===== src/rtl/ps2_pkg.sv =====
`default_nettype none
// +--------------------------------------------------------------------------+
// | Module      : ps2_pkg                                                    |
// | Description : Shared definitions for the PS/2 keyboard receiver:         |
// |               frame geometry, receive FSM state encoding and the odd     |
// |               parity helper.                                             |
// | Ports       : none (package)                                             |
// | Revision    : 1.0 - initial release                                      |
// +--------------------------------------------------------------------------+
package ps2_pkg;

  // A frame is start + data + parity + stop.
  localparam int c_frame_bits = 11;
  localparam int c_data_bits  = c_frame_bits - 3;

  typedef enum logic [1:0] {
    ST_IDLE   = 2'd0,
    ST_DATA   = 2'd1,
    ST_PARITY = 2'd2,
    ST_STOP   = 2'd3
  } rx_state_t;

  // True when data plus parity bit carry an odd number of ones.
  function automatic logic odd_parity_ok(input logic [c_data_bits-1:0] data,
                                         input logic                   par);
    return ^{data, par};
  endfunction

endpackage
`default_nettype wire


===== src/rtl/ps2_kb_rx_if.sv =====
`default_nettype none
// +--------------------------------------------------------------------------+
// | Module      : ps2_kb_rx_if                                               |
// | Description : Host-side bus of the PS/2 keyboard receiver.               |
// |   KB_read_en    host->rx  pop FIFO head                                  |
// |   KB_clear      host->rx  flush FIFO, clear sticky flags                 |
// |   KB_status     rx->host  FIFO non-empty                                 |
// |   KB_data       rx->host  FIFO head (fall-through)                       |
// |   KB_count      rx->host  occupancy                                      |
// |   KB_overflow / KB_parity_err / KB_frame_err  rx->host sticky flags      |
// | Revision    : 1.0 - initial release                                      |
// +--------------------------------------------------------------------------+
interface ps2_kb_rx_if #(
  parameter int FIFO_DEPTH = 16
) ();
  import ps2_pkg::*;

  localparam int c_count_w = $clog2(FIFO_DEPTH) + 1;

  logic                   KB_read_en;
  logic                   KB_clear;
  logic                   KB_status;
  logic [c_data_bits-1:0] KB_data;
  logic [c_count_w-1:0]   KB_count;
  logic                   KB_overflow;
  logic                   KB_parity_err;
  logic                   KB_frame_err;

  modport master (
    output KB_read_en, KB_clear,
    input  KB_status, KB_data, KB_count, KB_overflow, KB_parity_err, KB_frame_err
  );

  modport slave (
    input  KB_read_en, KB_clear,
    output KB_status, KB_data, KB_count, KB_overflow, KB_parity_err, KB_frame_err
  );

endinterface
`default_nettype wire


===== src/rtl/sync_fifo.sv =====
`default_nettype none
// +--------------------------------------------------------------------------+
// | Module      : sync_fifo                                                  |
// | Description : Single-clock first-word-fall-through FIFO.                 |
// |   clk, rst_n   clock, async active-low reset                             |
// |   clear        flush (wins over push/pop)                                |
// |   push, din    write request / data (write-through when full and popping)|
// |   pop          read request, ignored when empty                          |
// |   dout         head word, 0 when empty                                   |
// |   empty, full, count  status                                             |
// | Revision    : 1.0 - initial release                                      |
// +--------------------------------------------------------------------------+
module sync_fifo #(
  parameter int WIDTH = 8,
  parameter int DEPTH = 16
) (
  input  wire                     clk,
  input  wire                     rst_n,
  input  wire                     clear,
  input  wire                     push,
  input  wire                     pop,
  input  wire  [WIDTH-1:0]        din,
  output logic [WIDTH-1:0]        dout,
  output logic                    empty,
  output logic                    full,
  output logic [$clog2(DEPTH):0]  count
);

  localparam int c_aw    = $clog2(DEPTH);
  localparam int c_cnt_w = c_aw + 1;

  if (DEPTH < 2 || (DEPTH & (DEPTH - 1)) != 0) begin : g_depth_chk
    $error("sync_fifo: DEPTH must be a power of two and at least 2");
  end

  logic [WIDTH-1:0] r_mem [DEPTH];
  logic [c_aw-1:0]  r_wr_ptr;
  logic [c_aw-1:0]  r_rd_ptr;
  logic [c_aw:0]    r_count;
  logic             w_do_push;
  logic             w_do_pop;

  assign empty     = (r_count == '0);
  assign full      = (r_count == c_cnt_w'(DEPTH));
  assign count     = r_count;
  assign w_do_pop  = pop & ~empty;
  // A pop in the same cycle frees the slot, so a full FIFO still accepts.
  assign w_do_push = push & (~full | w_do_pop);
  assign dout      = empty ? '0 : r_mem[r_rd_ptr];

  always_ff @(posedge clk) begin
    if (w_do_push && !clear) r_mem[r_wr_ptr] <= din;
  end

  // Pointers are exactly c_aw bits wide, so they wrap modulo DEPTH.
  always_ff @(posedge clk or negedge rst_n) begin
    if (!rst_n) begin
      r_wr_ptr <= '0;
      r_rd_ptr <= '0;
      r_count  <= '0;
    end else if (clear) begin
      r_wr_ptr <= '0;
      r_rd_ptr <= '0;
      r_count  <= '0;
    end else begin
      if (w_do_push) r_wr_ptr <= r_wr_ptr + 1'b1;
      if (w_do_pop)  r_rd_ptr <= r_rd_ptr + 1'b1;
      case ({w_do_push, w_do_pop})
        2'b10:   r_count <= r_count + 1'b1;
        2'b01:   r_count <= r_count - 1'b1;
        default: r_count <= r_count;
      endcase
    end
  end

endmodule
`default_nettype wire


===== src/rtl/ps2_kb_rx.sv =====
`default_nettype none
// +--------------------------------------------------------------------------+
// | Module      : ps2_kb_rx                                                  |
// | Description : PS/2 keyboard receiver. Synchronises and glitch-filters    |
// |               the PS/2 lines, deframes 11-bit frames on falling clock    |
// |               edges and buffers accepted scan bytes in a FIFO.           |
// |   mclk     system clock                                                  |
// |   reset    async active-low reset                                        |
// |   ps2_in   raw PS/2 data line                                            |
// |   ps2_clk  raw PS/2 clock line                                           |
// |   kb       host bus (ps2_kb_rx_if.slave)                                 |
// | Revision    : 1.0 - initial release                                      |
// +--------------------------------------------------------------------------+
module ps2_kb_rx
  import ps2_pkg::*;
#(
  parameter int FIFO_DEPTH     = 16,
  parameter int FILTER_LEN     = 8,
  parameter int TIMEOUT_CYCLES = 80000,
  parameter int PARITY_EN      = 1
) (
  input  wire          mclk,
  input  wire          reset,
  input  wire          ps2_in,
  input  wire          ps2_clk,
  ps2_kb_rx_if.slave   kb
);

  localparam int c_flt_w = $clog2(FILTER_LEN + 1);
  localparam int c_to_w  = $clog2(TIMEOUT_CYCLES + 1);
  localparam int c_bit_w = $clog2(c_data_bits);
  localparam logic [c_flt_w-1:0] c_flt_max = c_flt_w'(FILTER_LEN - 1);
  localparam logic [c_to_w-1:0]  c_to_max  = c_to_w'(TIMEOUT_CYCLES - 1);
  localparam logic [c_bit_w-1:0] c_bit_max = c_bit_w'(c_data_bits - 1);

  logic r_clk_meta, r_clk_sync, r_dat_meta, r_dat_sync;
  logic r_filt_clk;
  logic [c_flt_w-1:0] r_filt_cnt;
  logic w_strobe;

  rx_state_t r_state, w_state_nxt;
  logic [c_bit_w-1:0]     r_bit_cnt, w_bit_cnt_nxt;
  logic [c_data_bits-1:0] r_shift, w_shift_nxt;
  logic                   r_par, w_par_nxt;
  logic [c_to_w-1:0]      r_to_cnt;
  logic w_timeout, w_push, w_perr_set, w_ferr_set;

  logic w_empty, w_full;
  logic [$clog2(FIFO_DEPTH):0] w_count;
  logic r_ovf, r_perr, r_ferr;

  always_ff @(posedge mclk or negedge reset) begin
    if (!reset) begin
      r_clk_meta <= 1'b1;
      r_clk_sync <= 1'b1;
      r_dat_meta <= 1'b1;
      r_dat_sync <= 1'b1;
    end else begin
      r_clk_meta <= ps2_clk;
      r_clk_sync <= r_clk_meta;
      r_dat_meta <= ps2_in;
      r_dat_sync <= r_dat_meta;
    end
  end

  // Filtered clock flips only after FILTER_LEN consecutive differing samples.
  always_ff @(posedge mclk or negedge reset) begin
    if (!reset) begin
      r_filt_clk <= 1'b1;
      r_filt_cnt <= '0;
    end else if (r_clk_sync == r_filt_clk) begin
      r_filt_cnt <= '0;
    end else if (r_filt_cnt == c_flt_max) begin
      r_filt_clk <= r_clk_sync;
      r_filt_cnt <= '0;
    end else begin
      r_filt_cnt <= r_filt_cnt + 1'b1;
    end
  end

  // Strobe is the cycle in which the filtered clock is about to fall.
  assign w_strobe  = r_filt_clk & ~r_clk_sync & (r_filt_cnt == c_flt_max);
  assign w_timeout = (r_state != ST_IDLE) & ~w_strobe & (r_to_cnt == c_to_max);

  always_ff @(posedge mclk or negedge reset) begin
    if (!reset) begin
      r_state   <= ST_IDLE;
      r_bit_cnt <= '0;
      r_shift   <= '0;
      r_par     <= 1'b0;
      r_to_cnt  <= '0;
    end else begin
      r_state   <= w_state_nxt;
      r_bit_cnt <= w_bit_cnt_nxt;
      r_shift   <= w_shift_nxt;
      r_par     <= w_par_nxt;
      if (r_state == ST_IDLE || w_strobe || w_timeout) r_to_cnt <= '0;
      else                                            r_to_cnt <= r_to_cnt + 1'b1;
    end
  end

  always_comb begin
    w_state_nxt   = r_state;
    w_bit_cnt_nxt = r_bit_cnt;
    w_shift_nxt   = r_shift;
    w_par_nxt     = r_par;
    w_push        = 1'b0;
    w_perr_set    = 1'b0;
    w_ferr_set    = 1'b0;
    if (w_strobe) begin
      case (r_state)
        ST_IDLE: begin
          if (!r_dat_sync) begin
            w_state_nxt   = ST_DATA;
            w_bit_cnt_nxt = '0;
          end else begin
            w_ferr_set = 1'b1;
          end
        end
        ST_DATA: begin
          w_shift_nxt   = {r_dat_sync, r_shift[c_data_bits-1:1]};
          w_bit_cnt_nxt = r_bit_cnt + 1'b1;
          if (r_bit_cnt == c_bit_max) w_state_nxt = ST_PARITY;
        end
        ST_PARITY: begin
          w_par_nxt   = r_dat_sync;
          w_state_nxt = ST_STOP;
        end
        default: begin
          w_state_nxt = ST_IDLE;
          if (!r_dat_sync)
            w_ferr_set = 1'b1;
          else if ((PARITY_EN != 0) && !odd_parity_ok(r_shift, r_par))
            w_perr_set = 1'b1;
          else
            w_push = 1'b1;
        end
      endcase
    end else if (w_timeout) begin
      w_state_nxt = ST_IDLE;
      w_ferr_set  = 1'b1;
    end
  end

  sync_fifo #(
    .WIDTH (c_data_bits),
    .DEPTH (FIFO_DEPTH)
  ) u_fifo (
    .clk   (mclk),
    .rst_n (reset),
    .clear (kb.KB_clear),
    .push  (w_push),
    .pop   (kb.KB_read_en),
    .din   (r_shift),
    .dout  (kb.KB_data),
    .empty (w_empty),
    .full  (w_full),
    .count (w_count)
  );

  // Clear has priority over any flag set in the same cycle.
  always_ff @(posedge mclk or negedge reset) begin
    if (!reset) begin
      r_ovf  <= 1'b0;
      r_perr <= 1'b0;
      r_ferr <= 1'b0;
    end else if (kb.KB_clear) begin
      r_ovf  <= 1'b0;
      r_perr <= 1'b0;
      r_ferr <= 1'b0;
    end else begin
      if (w_push && w_full && !(kb.KB_read_en && !w_empty)) r_ovf <= 1'b1;
      if (w_perr_set) r_perr <= 1'b1;
      if (w_ferr_set) r_ferr <= 1'b1;
    end
  end

  assign kb.KB_status     = ~w_empty;
  assign kb.KB_count      = w_count;
  assign kb.KB_overflow   = r_ovf;
  assign kb.KB_parity_err = r_perr;
  assign kb.KB_frame_err  = r_ferr;

endmodule
`default_nettype wire


===== src/flat_wrapper.sv =====
// flat-port wrapper written by rule: the top's interface ports become plain ports
module ps2_kb_rx_flat import ps2_pkg::*;
#(
  parameter int FIFO_DEPTH     = 16,
  parameter int FILTER_LEN     = 8,
  parameter int TIMEOUT_CYCLES = 80000,
  parameter int PARITY_EN      = 1
)
  (mclk, reset, ps2_in, ps2_clk, kb_KB_read_en, kb_KB_clear, kb_KB_status, kb_KB_data, kb_KB_count, kb_KB_overflow, kb_KB_parity_err, kb_KB_frame_err);
  ps2_kb_rx_if #(.FIFO_DEPTH(FIFO_DEPTH)) kb_i ();
  input  wire mclk;
  input  wire reset;
  input  wire ps2_in;
  input  wire ps2_clk;
  input wire logic [$bits(kb_i.KB_read_en)-1:0] kb_KB_read_en;
  input wire logic [$bits(kb_i.KB_clear)-1:0] kb_KB_clear;
  output wire logic [$bits(kb_i.KB_status)-1:0] kb_KB_status;
  output wire logic [$bits(kb_i.KB_data)-1:0] kb_KB_data;
  output wire logic [$bits(kb_i.KB_count)-1:0] kb_KB_count;
  output wire logic [$bits(kb_i.KB_overflow)-1:0] kb_KB_overflow;
  output wire logic [$bits(kb_i.KB_parity_err)-1:0] kb_KB_parity_err;
  output wire logic [$bits(kb_i.KB_frame_err)-1:0] kb_KB_frame_err;
  assign kb_i.KB_read_en = kb_KB_read_en;
  assign kb_i.KB_clear = kb_KB_clear;
  assign kb_KB_status = kb_i.KB_status;
  assign kb_KB_data = kb_i.KB_data;
  assign kb_KB_count = kb_i.KB_count;
  assign kb_KB_overflow = kb_i.KB_overflow;
  assign kb_KB_parity_err = kb_i.KB_parity_err;
  assign kb_KB_frame_err = kb_i.KB_frame_err;
  ps2_kb_rx #(.FIFO_DEPTH(FIFO_DEPTH), .FILTER_LEN(FILTER_LEN), .TIMEOUT_CYCLES(TIMEOUT_CYCLES), .PARITY_EN(PARITY_EN)) u_core (.mclk(mclk), .reset(reset), .ps2_in(ps2_in), .ps2_clk(ps2_clk), .kb(kb_i));
endmodule

===== config.mk =====
export PLATFORM = asap7
export DESIGN_NAME = ps2_kb_rx_flat
export DESIGN_NICKNAME = d
export VERILOG_FILES = /design/src/rtl/ps2_pkg.sv /design/src/rtl/ps2_kb_rx_if.sv /design/src/rtl/sync_fifo.sv /design/src/rtl/ps2_kb_rx.sv /design/src/flat_wrapper.sv
export SDC_FILE = /design/constraint.sdc
export NUM_CORES = 1
export LEC_CHECK = 0
export BUFFER_PORTS_ARGS = -buffer_cell BUFx4_ASAP7_75t_R
export CAP_MARGIN = 20
export CORE_ASPECT_RATIO = 0.8
export CORE_MARGIN = 1
export CORE_UTILIZATION = 50
export CORNER = BC
export CTS_BUF_LIST = BUFx4_ASAP7_75t_R BUFx8_ASAP7_75t_R BUFx16f_ASAP7_75t_R
export DETAILED_ROUTE_END_ITERATION = 8
export PLACE_DENSITY = 0.72
export SLEW_MARGIN = 15
export SYNTH_ARGS = -nofsm -noshare
export SYNTH_HDL_FRONTEND = slang
export SYNTH_SLANG_ARGS = --single-unit

===== constraint.sdc =====
# times in ps, capacitances in fF
create_clock -name mclk -period 745 [get_ports mclk]
set_clock_uncertainty 15 [all_clocks]
set_input_delay 37.25 -clock mclk [delete_from_list [all_inputs] [get_ports mclk]]
set_output_delay 37.25 -clock mclk [all_outputs]
set_load 10 [all_outputs]

==> run metrics, run 1 <==
CTS resizes=0; Row Count=54; Crit. End Element=output pin; Synth area leaders=DFFHQNx1 (27%), DFFASRHQNx1 (15%), AND2x2 (12%); dpl hpwl=1.84 mm; DRC=0; Critical Path Start Type=register; global-route wire length before repair=4.25 mm; Final min period=512 ps; Setup CP Type=reg2out; post-synth cell types=40; critical-path maximum fanout=36; vias in the first global route=7918; worst slew pin tran=206 ps; DRT iter0 DRCs=249; leak pwr=101 nW; Top FF cell, synth=DFFHQNx1; CTS root buf=BUFx4; footprint of the multi-input gates=70.5 um2; Max Slew Vio Count=0; nets@finish=1072; M2 wire length=1.16 mm; # Max-Cap Violations=0; Antenna Violating Nets Remaining=0; Tcrit/Tclk final=68.7%; GRT Overall Usage=9.69%; DR pass1 iterations=4; post-synthesis register bit count=184; share of post-route cells with drive strength above 1=35.8%; gr ovfl total=0; RSZ-0062 raised after global routing=false; most frequent cells in the layout=AND2x2 (191), AOI21x1 (139), DFFHQNx1 (128); Vias per Instance=7.74; fillers=1328; CORE AREA=270 um2; Buffers on Ports=22; ys async rst share=30.4%; IO Pins=23; VDD IR-drop max=2.96 mV; die height=16.9 um; Starting Density=51.2%; H-tree depth=4; Syn Inst Count=1016; DIE AREA=348 um2; most common cell after layout, fill and taps aside=AND2x2; WL M3=1.30 mm; total wire length=2.77 mm; Final Hold Fails=0; gpl congestion=0.581; Max-slew headroom=35.6%; Syn Area/Cell=0.136 um2; post-synth top area cell=DFFHQNx1; DR WL M4=258 um; yosys warns=1; clock-pin transition on the worst setup and hold timing paths=15 ps; CP arrival=459 ps; Routed WL per cell=2.33 um; Tot Pwr=0.00108 W; P per Cell Area=7220 mW/mm2; Final setup viols=0; CTS sink cnt=184; register area share after synthesis=42.3%; largest net degree at the start of global routing=57; Synth top area share=27.0%; Setup Buffers After CTS=0; worst reg2reg setup slack=304 ps; Worst EP required=693 ps; ANT cells=0; Reg area=58.6 um2; status=complete, no violations; detailed-route via count=9174; Layout area overhead=7.81%; CTS Buf Count=17; TritonCTS clock tree=done; Hold Path Class=in2async; Max Freq=1.95 GHz; Die Wd=20.6 um; clock latency on the worst-skew pair=81 ps; Post-Syn Area=138 um2; clock buffer depth=2; setup TNS=0 ps
path summary, 6_finish.rpt:
kind / start / to / depth (start not counted)
min in group mclk: ps2_in / u_core.r_dat_meta / 6
worst min-delay path: reset / u_core.r_to_cnt[10] / 3
max in group asynchronous: reset / u_core.r_filt_clk / 3
worst min register to register: u_core.r_dat_meta / u_core.r_dat_sync / 1
worst max register to register: u_core.r_shift[5] / u_core.u_fifo.count[3] / 12
worst max-delay path: u_core.u_fifo.r_rd_ptr[0] / kb_KB_data[5] / 9
cell families (layout without fill, tap and decap cells):
logic type,Yosys count,after routing,synth area share (%)
other,1,56,0.0316
XOR/XNOR,21,21,2.49
buffers and inverters,138,144,6.71
AO/OA/AOI/OAI,286,286,22.9
adder cells (fa/ha/maj),2,2,0.295
AND/OR/NAND/NOR,384,384,25.2
flip-flops,184,184,42.3
critical path: stages (launching register included):
cell and delay (ps):
DFFASRHQNx1 115, INVx1 76, BUFx10 39, AO21x1 20, OR2x2 15, OA211x2 25
OR3x1 21, INVx1 9, OA21x2 16, BUFx4 24
flip-flops by register name (all words and copies together) (netlist names), 2 cells and up:
signal                  flops
u_core.u_fifo.r_mem       128
u_core.r_to_cnt            17
u_core.r_shift              8
u_core.u_fifo.count         5
u_core.r_filt_cnt           4
u_core.u_fifo.r_rd_ptr      4
u_core.u_fifo.r_wr_ptr      4
u_core.r_bit_cnt            3
u_core.r_state              2
report_power, final:
group          total [W]  switching, W  internal (W)
registers       0.000356     0.0000184      0.000338
clock network   0.000420      0.000166      0.000255
logic           0.000300      0.000186      0.000115
total            0.00108      0.000370      0.000707
cell type report:
cell class,count,share of cell area [%]
tie cells,56,1.64
multi-input cells,693,47.2
inverters,65,1.91
clock inverters,10,0.733
well taps,108,2.11
repair buffers,47,2.91
flip-flops and latches,184,39.3
clock buffers,22,4.19
layer usage:
layer  vias to the layer above  share of wire [%]  global-route usage [%]
M1                        3451                  -                       -
M2                        5145                 42                    25.1
M3                         525                 47                    18.3
M4                          53                9.3                    2.06
M5                           0                1.6                    1.91
M6                           0                  0                       0
M7                           -                  0                       0
synth_stat cells (all sizes together) (14+ instances only):
cell type and count:
AND4 15, AO21 54, OR2 16, BUF 73
OA21 33, NAND2 44, XNOR2 14, DFFASRHQN 56
AND3 43, AOI21 139, AND2 194, INV 65
OAI21 16, OR4 20, OR3 35, DFFHQN 128
OA211 36
repair_timing:
action / CTS / global route
endpoints found under the setup margin: 0 / 0
hold buffers: 17 / 1
endpoints found under the hold margin: 64 / 1
metrics by stage:
step | util (%) | hold slack [ps] | cell area (um2) | worst slack [ps] | instances
2_1_floorplan | - | -3.54 | 141 | 398 | 1071
3_3_place_gp | 51.9 | 16.1 | 140 | 280 | 1133
3_5_place_dp | 52.0 | 16.5 | 140 | 307 | 1135
4_1_cts | 55.2 | 1.96 | 149 | 243 | 1184
5_1_grt | 55.2 | 0.365 | 149 | 215 | 1185
6_report | 55.2 | 3.80 | 149 | 233 | 1185
Power figures use the tool's default switching activity.
==> run 2: changes to the inputs <==
- PLACE_DENSITY: 0.72 -> 0.75
- clock period: 745 -> 426 ps (I/O delays scaled with it)
==> run 2 against run 1 <==
Clock-buffer cell count shrank 4; sequential power grew 71%; global-route usage is 0.30 points lower; utilization increased by 0.56 points; critical path depth unchanged; sequential share of layout area is 0.40 points lower; hold slack lost 3.8 ps; highest routed layer unchanged.
==> run metrics, run 2 (synthesized netlist as in run 1, its figures left out) <==
status=complete, no violations; worst-case reg-to-reg path depth=12; Max Slew Vio Count=0; Final min period=398 ps; Critical Path Start Type=register; biggest regs=u_core.u_fifo.r_mem: 128 flops, u_core.r_to_cnt: 17 flops, u_core.r_shift: 8 flops; share of post-route cells with drive strength above 1=36.7%; reg-to-reg endpoint=u_core.u_fifo.count[4]; nets@finish=1087; Vias per Instance=7.71; Critical Path Start=u_core.u_fifo.r_rd_ptr[1]; most flop-heavy register=u_core.u_fifo.r_mem; global-route wire length before repair=4.18 mm; Post-Place Worst Slack=74.6 ps; GRT Overall Usage=9.40%; clock buffer depth=2; placed cell area=141 um2; Antenna Violating Nets Remaining=0; detailed-route via count=9251; vias in the first global route=8286; R2R Path Start=u_core.r_state[1]; most common cell after layout, fill and taps aside=AND2x2; Max Freq=2.51 GHz; P per Cell Area=12400 mW/mm2; critical-path maximum fanout=30; TritonCTS clock tree=done; Die Wd=20.6 um; WHS=0.0256 ps; CTS root buf=BUFx4; CORE AREA=270 um2; CTS Buf Count=17; gpl congestion=0.554; Final Hold Fails=0; leak pwr=102 nW; CTS resizes=0; # Max-Cap Violations=0; Starting Density=51.2%; CP arrival=362 ps; Row Count=54; largest net degree at the start of global routing=86; VDD IR-drop max=7.53 mV; most frequent cells in the layout=AND2x2 (191), AOI21x1 (139), DFFHQNx1 (128); Worst EP required=390 ps; Setup CP Type=reg2out; worst reg2reg setup slack=63 ps; DRC=0; Crit. End Element=output pin; ANT cells=0; clock latency on the worst-skew pair=85 ps; clock-pin transition on the worst setup and hold timing paths=15 ps; CTS sink cnt=184; worst setup margin=28.2 ps; total wire length=2.63 mm; Buffers on Ports=22; max reg flops=128; Final setup viols=0; IO Pins=23; Finished Cell Area=151 um2; DIE AREA=348 um2; worst slew pin tran=209 ps; Tcrit/Tclk final=93.4%; H-tree depth=4; fillers=1344; gr ovfl total=0; DR pass1 iterations=4; footprint of the multi-input gates=70.5 um2; Layout area overhead=8.91%; dpl hpwl=1.75 mm; Reg area=58.6 um2; die height=16.9 um; Hold Path Class=in2async; setup TNS=0 ps; crit path to=kb_KB_data[3]; Max-slew headroom=34.6%; Routed WL per cell=2.19 um; RSZ-0062 raised after global routing=false; DRT iter0 DRCs=214
run 2: through the flow:
stage | total power, W | cells | util [%]
2_1_floorplan | 0.00105 | 1071 | -
3_3_place_gp | 0.00116 | 1141 | 52.2
3_5_place_dp | 0.00116 | 1141 | 52.2
4_1_cts | 0.00187 | 1198 | 55.7
5_1_grt | 0.00191 | 1200 | 55.8
6_report | 0.00187 | 1200 | 55.8
run 2: area by class of cell:
class                           count  share of cell area (%)
Clock inverter                     14                    1.49
Sequential cell                   184                    38.9
Clock buffer                       18                    3.69
Timing Repair Buffer               62                    3.59
Tap cell                          108                    2.09
Tie cell                           56                    1.63
Inverter                           65                    1.89
Multi-Input combinational cell    693                    46.8
run 2: how the worst min path moves through the flow:
stage	to	slack, ps	cells after the start	start
after global placement	u_core.r_dat_meta	13	1	ps2_in
after detailed placement	u_core.r_dat_meta	13	1	ps2_in
final	u_core.r_to_cnt[9]	0.03	5	reset
after floorplan	u_core.r_clk_meta	-19	0	reset
after CTS	u_core.r_to_cnt[9]	0.8	4	reset
after global routing	u_core.u_fifo.count[4]	5	8	kb_KB_clear
run 2: repair_timing:
item / in CTS / in global routing
hold buffers: 25 / 2
endpoints found under the hold margin: 71 / 11
setup buffers: 0 / 0
run 2: critical path: stages (launching register included):
cell	delay (ps)
DFFASRHQNx1	39
BUFx3	34
INVx1	49
BUFx3	41
OA21x2	22
OA21x2	14
OR3x1	22
INVx1	7
OA21x2	16
BUFx4	25
run 2: power by group:
group	internal, W	switching, W
Sequential	0.000590	0.0000183
Clock	0.000418	0.000309
Combinational	0.000196	0.000342
Total	0.00120	0.000669
run 2: routing by layer:
metal	GRT usage, %	wire [um]	vias up
M7	0	0	-
M1	-	-	3479
M2	24.0	1090	5142
M6	0	0	0
M4	2.05	268	51
M3	18.0	1230	579
M5	1.85	40	0
==> run 3: changes to the inputs <==
- CTS_BUF_LIST: BUFx4_ASAP7_75t_R BUFx8_ASAP7_75t_R BUFx16f_ASAP7_75t_R -> not set
==> run 3 against run 2 <==
Clock-buffer cell count up 1; non-clock buffer count down 9; first-iteration DRC count down 1.4%.
==> run metrics, run 3 (synthesized netlist as in run 1, its figures left out) <==
TritonCTS clock tree=done; Final Hold Fails=0; R2R Path Start=u_core.r_state[1]; DRT iter0 DRCs=211; ANT cells=0; CTS resizes=0; DRC=0; leak pwr=99.4 nW; Hold Path Class=in2async; Tcrit/Tclk final=89.1%; nets@finish=1078; Crit path top cell by count=OA21x2; largest net degree at the start of global routing=86; CP bufs+invs=5; DIE AREA=348 um2; GRT Overall Usage=9.35%; global-route wire length before repair=4.16 mm; most flop-heavy register=u_core.u_fifo.r_mem; gpl congestion=0.554; fillers=1353; RSZ-0062 raised after global routing=false; share of post-route cells with drive strength above 1=36.3%; family with the most delay on the worst path=buffers and inverters; total wire length=2.61 mm; H-tree depth=4; CTS sink cnt=184; dpl hpwl=1.75 mm; CORE AREA=270 um2; reg-to-reg endpoint=u_core.u_fifo.count[4]; worst-case reg-to-reg path depth=12; Critical Path Start Type=register; Die Wd=20.6 um; CTS root buf=BUFx4; Max Slew Vio Count=0; Routed WL per cell=2.19 um; Layout area overhead=7.22%; clock buffer depth=2; Antenna Violating Nets Remaining=0; Buffers on Ports=22; Crit. End Element=output pin; most frequent cells in the layout=AND2x2 (191), AOI21x1 (139), DFFHQNx1 (128); CP arrival=343 ps; die height=16.9 um; clock-pin transition on the worst setup and hold timing paths=15 ps; gr ovfl total=0; status=complete, no violations; WHS=0.0885 ps; worst slew pin tran=204 ps; max reg flops=128; P per Cell Area=11500 mW/mm2; Final setup viols=0; Row Count=54; detailed-route via count=9116; Vias per Instance=7.65; biggest regs=u_core.u_fifo.r_mem: 128 flops, u_core.r_to_cnt: 17 flops, u_core.r_shift: 8 flops; CTS Buf Count=17; DR pass1 iterations=4; critical-path maximum fanout=30; Max-slew headroom=36.3%; IO Pins=23; Max Freq=2.64 GHz; clock latency on the worst-skew pair=66 ps; setup TNS=0 ps; critical-path cell list=BUFx3 -> INVx1 -> BUFx3 -> OA21x2 -> OA21x2 -> OR3x1 -> INVx1 -> OA21x2 -> BUFx4; Crit-path slowest cell=INVx1; worst reg2reg setup slack=67 ps; Final min period=379 ps; # Max-Cap Violations=0; vias in the first global route=8211; VDD IR-drop max=7.55 mV; Worst path max stage delay=49 ps; Starting Density=51.2%; Setup CP Type=reg2out; most common cell after layout, fill and taps aside=AND2x2; Worst EP required=390 ps
==> run 3: changes by cell type in the layout (fill, tap and decap cells not counted) <==
cell / before / now
BUFx5: 0 / 1
BUFx10: 0 / 16
BUFx2: 27 / 18
BUFx24: 0 / 1
BUFx16f: 17 / 0
INVx1: 66 / 65
==> run 3: what timing repair did <==
item / in CTS / in global routing
setup buffers: 0 / 0
hold buffers: 17 / 1
hold endpoints to repair: 71 / 1
==> run 3: cell type report <==
| type | count | area (um2) | share of cell area [%] |
|---|---|---|---|
| clock inverters | 13 | 2.20 | 1.48 |
| tie cells | 56 | 2.45 | 1.65 |
| repair buffers | 53 | 4.75 | 3.20 |
| inverters | 65 | 2.84 | 1.92 |
| multi-input cells | 693 | 70.5 | 47.5 |
| clock buffers | 19 | 3.92 | 2.64 |
| well taps | 108 | 3.15 | 2.12 |
| flip-flops and latches | 184 | 58.6 | 39.5 |
==> run 3: worst reg2reg max path, stage delays in order, from the launching register on <==
cell,delay [ps]
DFFASRHQNx1,67
OR3x1,30
OR5x1,44
NOR2x1,15
NAND2x1,12
AND3x1,28
FAx1,26
INVx1,16
OR3x1,23
OR4x1,30
AO22x1,20
AO21x1,15
BUFx2,13
==> run 3: metal layers <==
layer / share of wire (%) / GRT usage [%] / wire length [um] / vias to the layer above
M1: - / - / - / 3461
M2: 42 / 24.0 / 1100 / 5063
M3: 46 / 17.8 / 1200 / 550
M4: 10 / 2.09 / 270 / 42
M5: 1.5 / 1.83 / 39 / 0
M6: 0 / 0 / 0 / 0
M7: 0 / 0 / 0 / -
==> run 3: per-stage QoR <==
step,cell area [um2],total power [W],cells,worst slack [ps],util [%]
final,148,0.00171,1191,46.6,54.9
after global routing,148,0.00175,1191,30.3,54.9
after CTS,148,0.00171,1190,45.9,54.9
after detailed placement,141,0.00116,1141,74.6,52.2
after global placement,141,0.00116,1141,78.2,52.2
after floorplan,141,0.00105,1071,79.0,-
==> run 3: worst max path at each step <==
stage | from | end | slack (ps) | cells past startpoint
6_report | u_core.u_fifo.r_rd_ptr[1] | kb_KB_data[3] | 47 | 9
5_1_grt | u_core.u_fifo.r_rd_ptr[1] | kb_KB_data[3] | 30 | 9
4_1_cts | u_core.u_fifo.r_rd_ptr[1] | kb_KB_data[3] | 46 | 9
3_5_place_dp | u_core.r_state[1] | u_core.u_fifo.count[3] | 75 | 11
3_3_place_gp | u_core.r_state[1] | u_core.u_fifo.count[3] | 78 | 11
2_1_floorplan | u_core.u_fifo.count[3] | u_core.u_fifo.count[3] | 79 | 11
==> run 3: power breakdown <==
group / internal (W) / leakage (nW) / switching (W)
clock: 0.000285 / 4.90 / 0.000281
combinational: 0.000195 / 73.0 / 0.000341
sequential: 0.000589 / 21.5 / 0.0000184
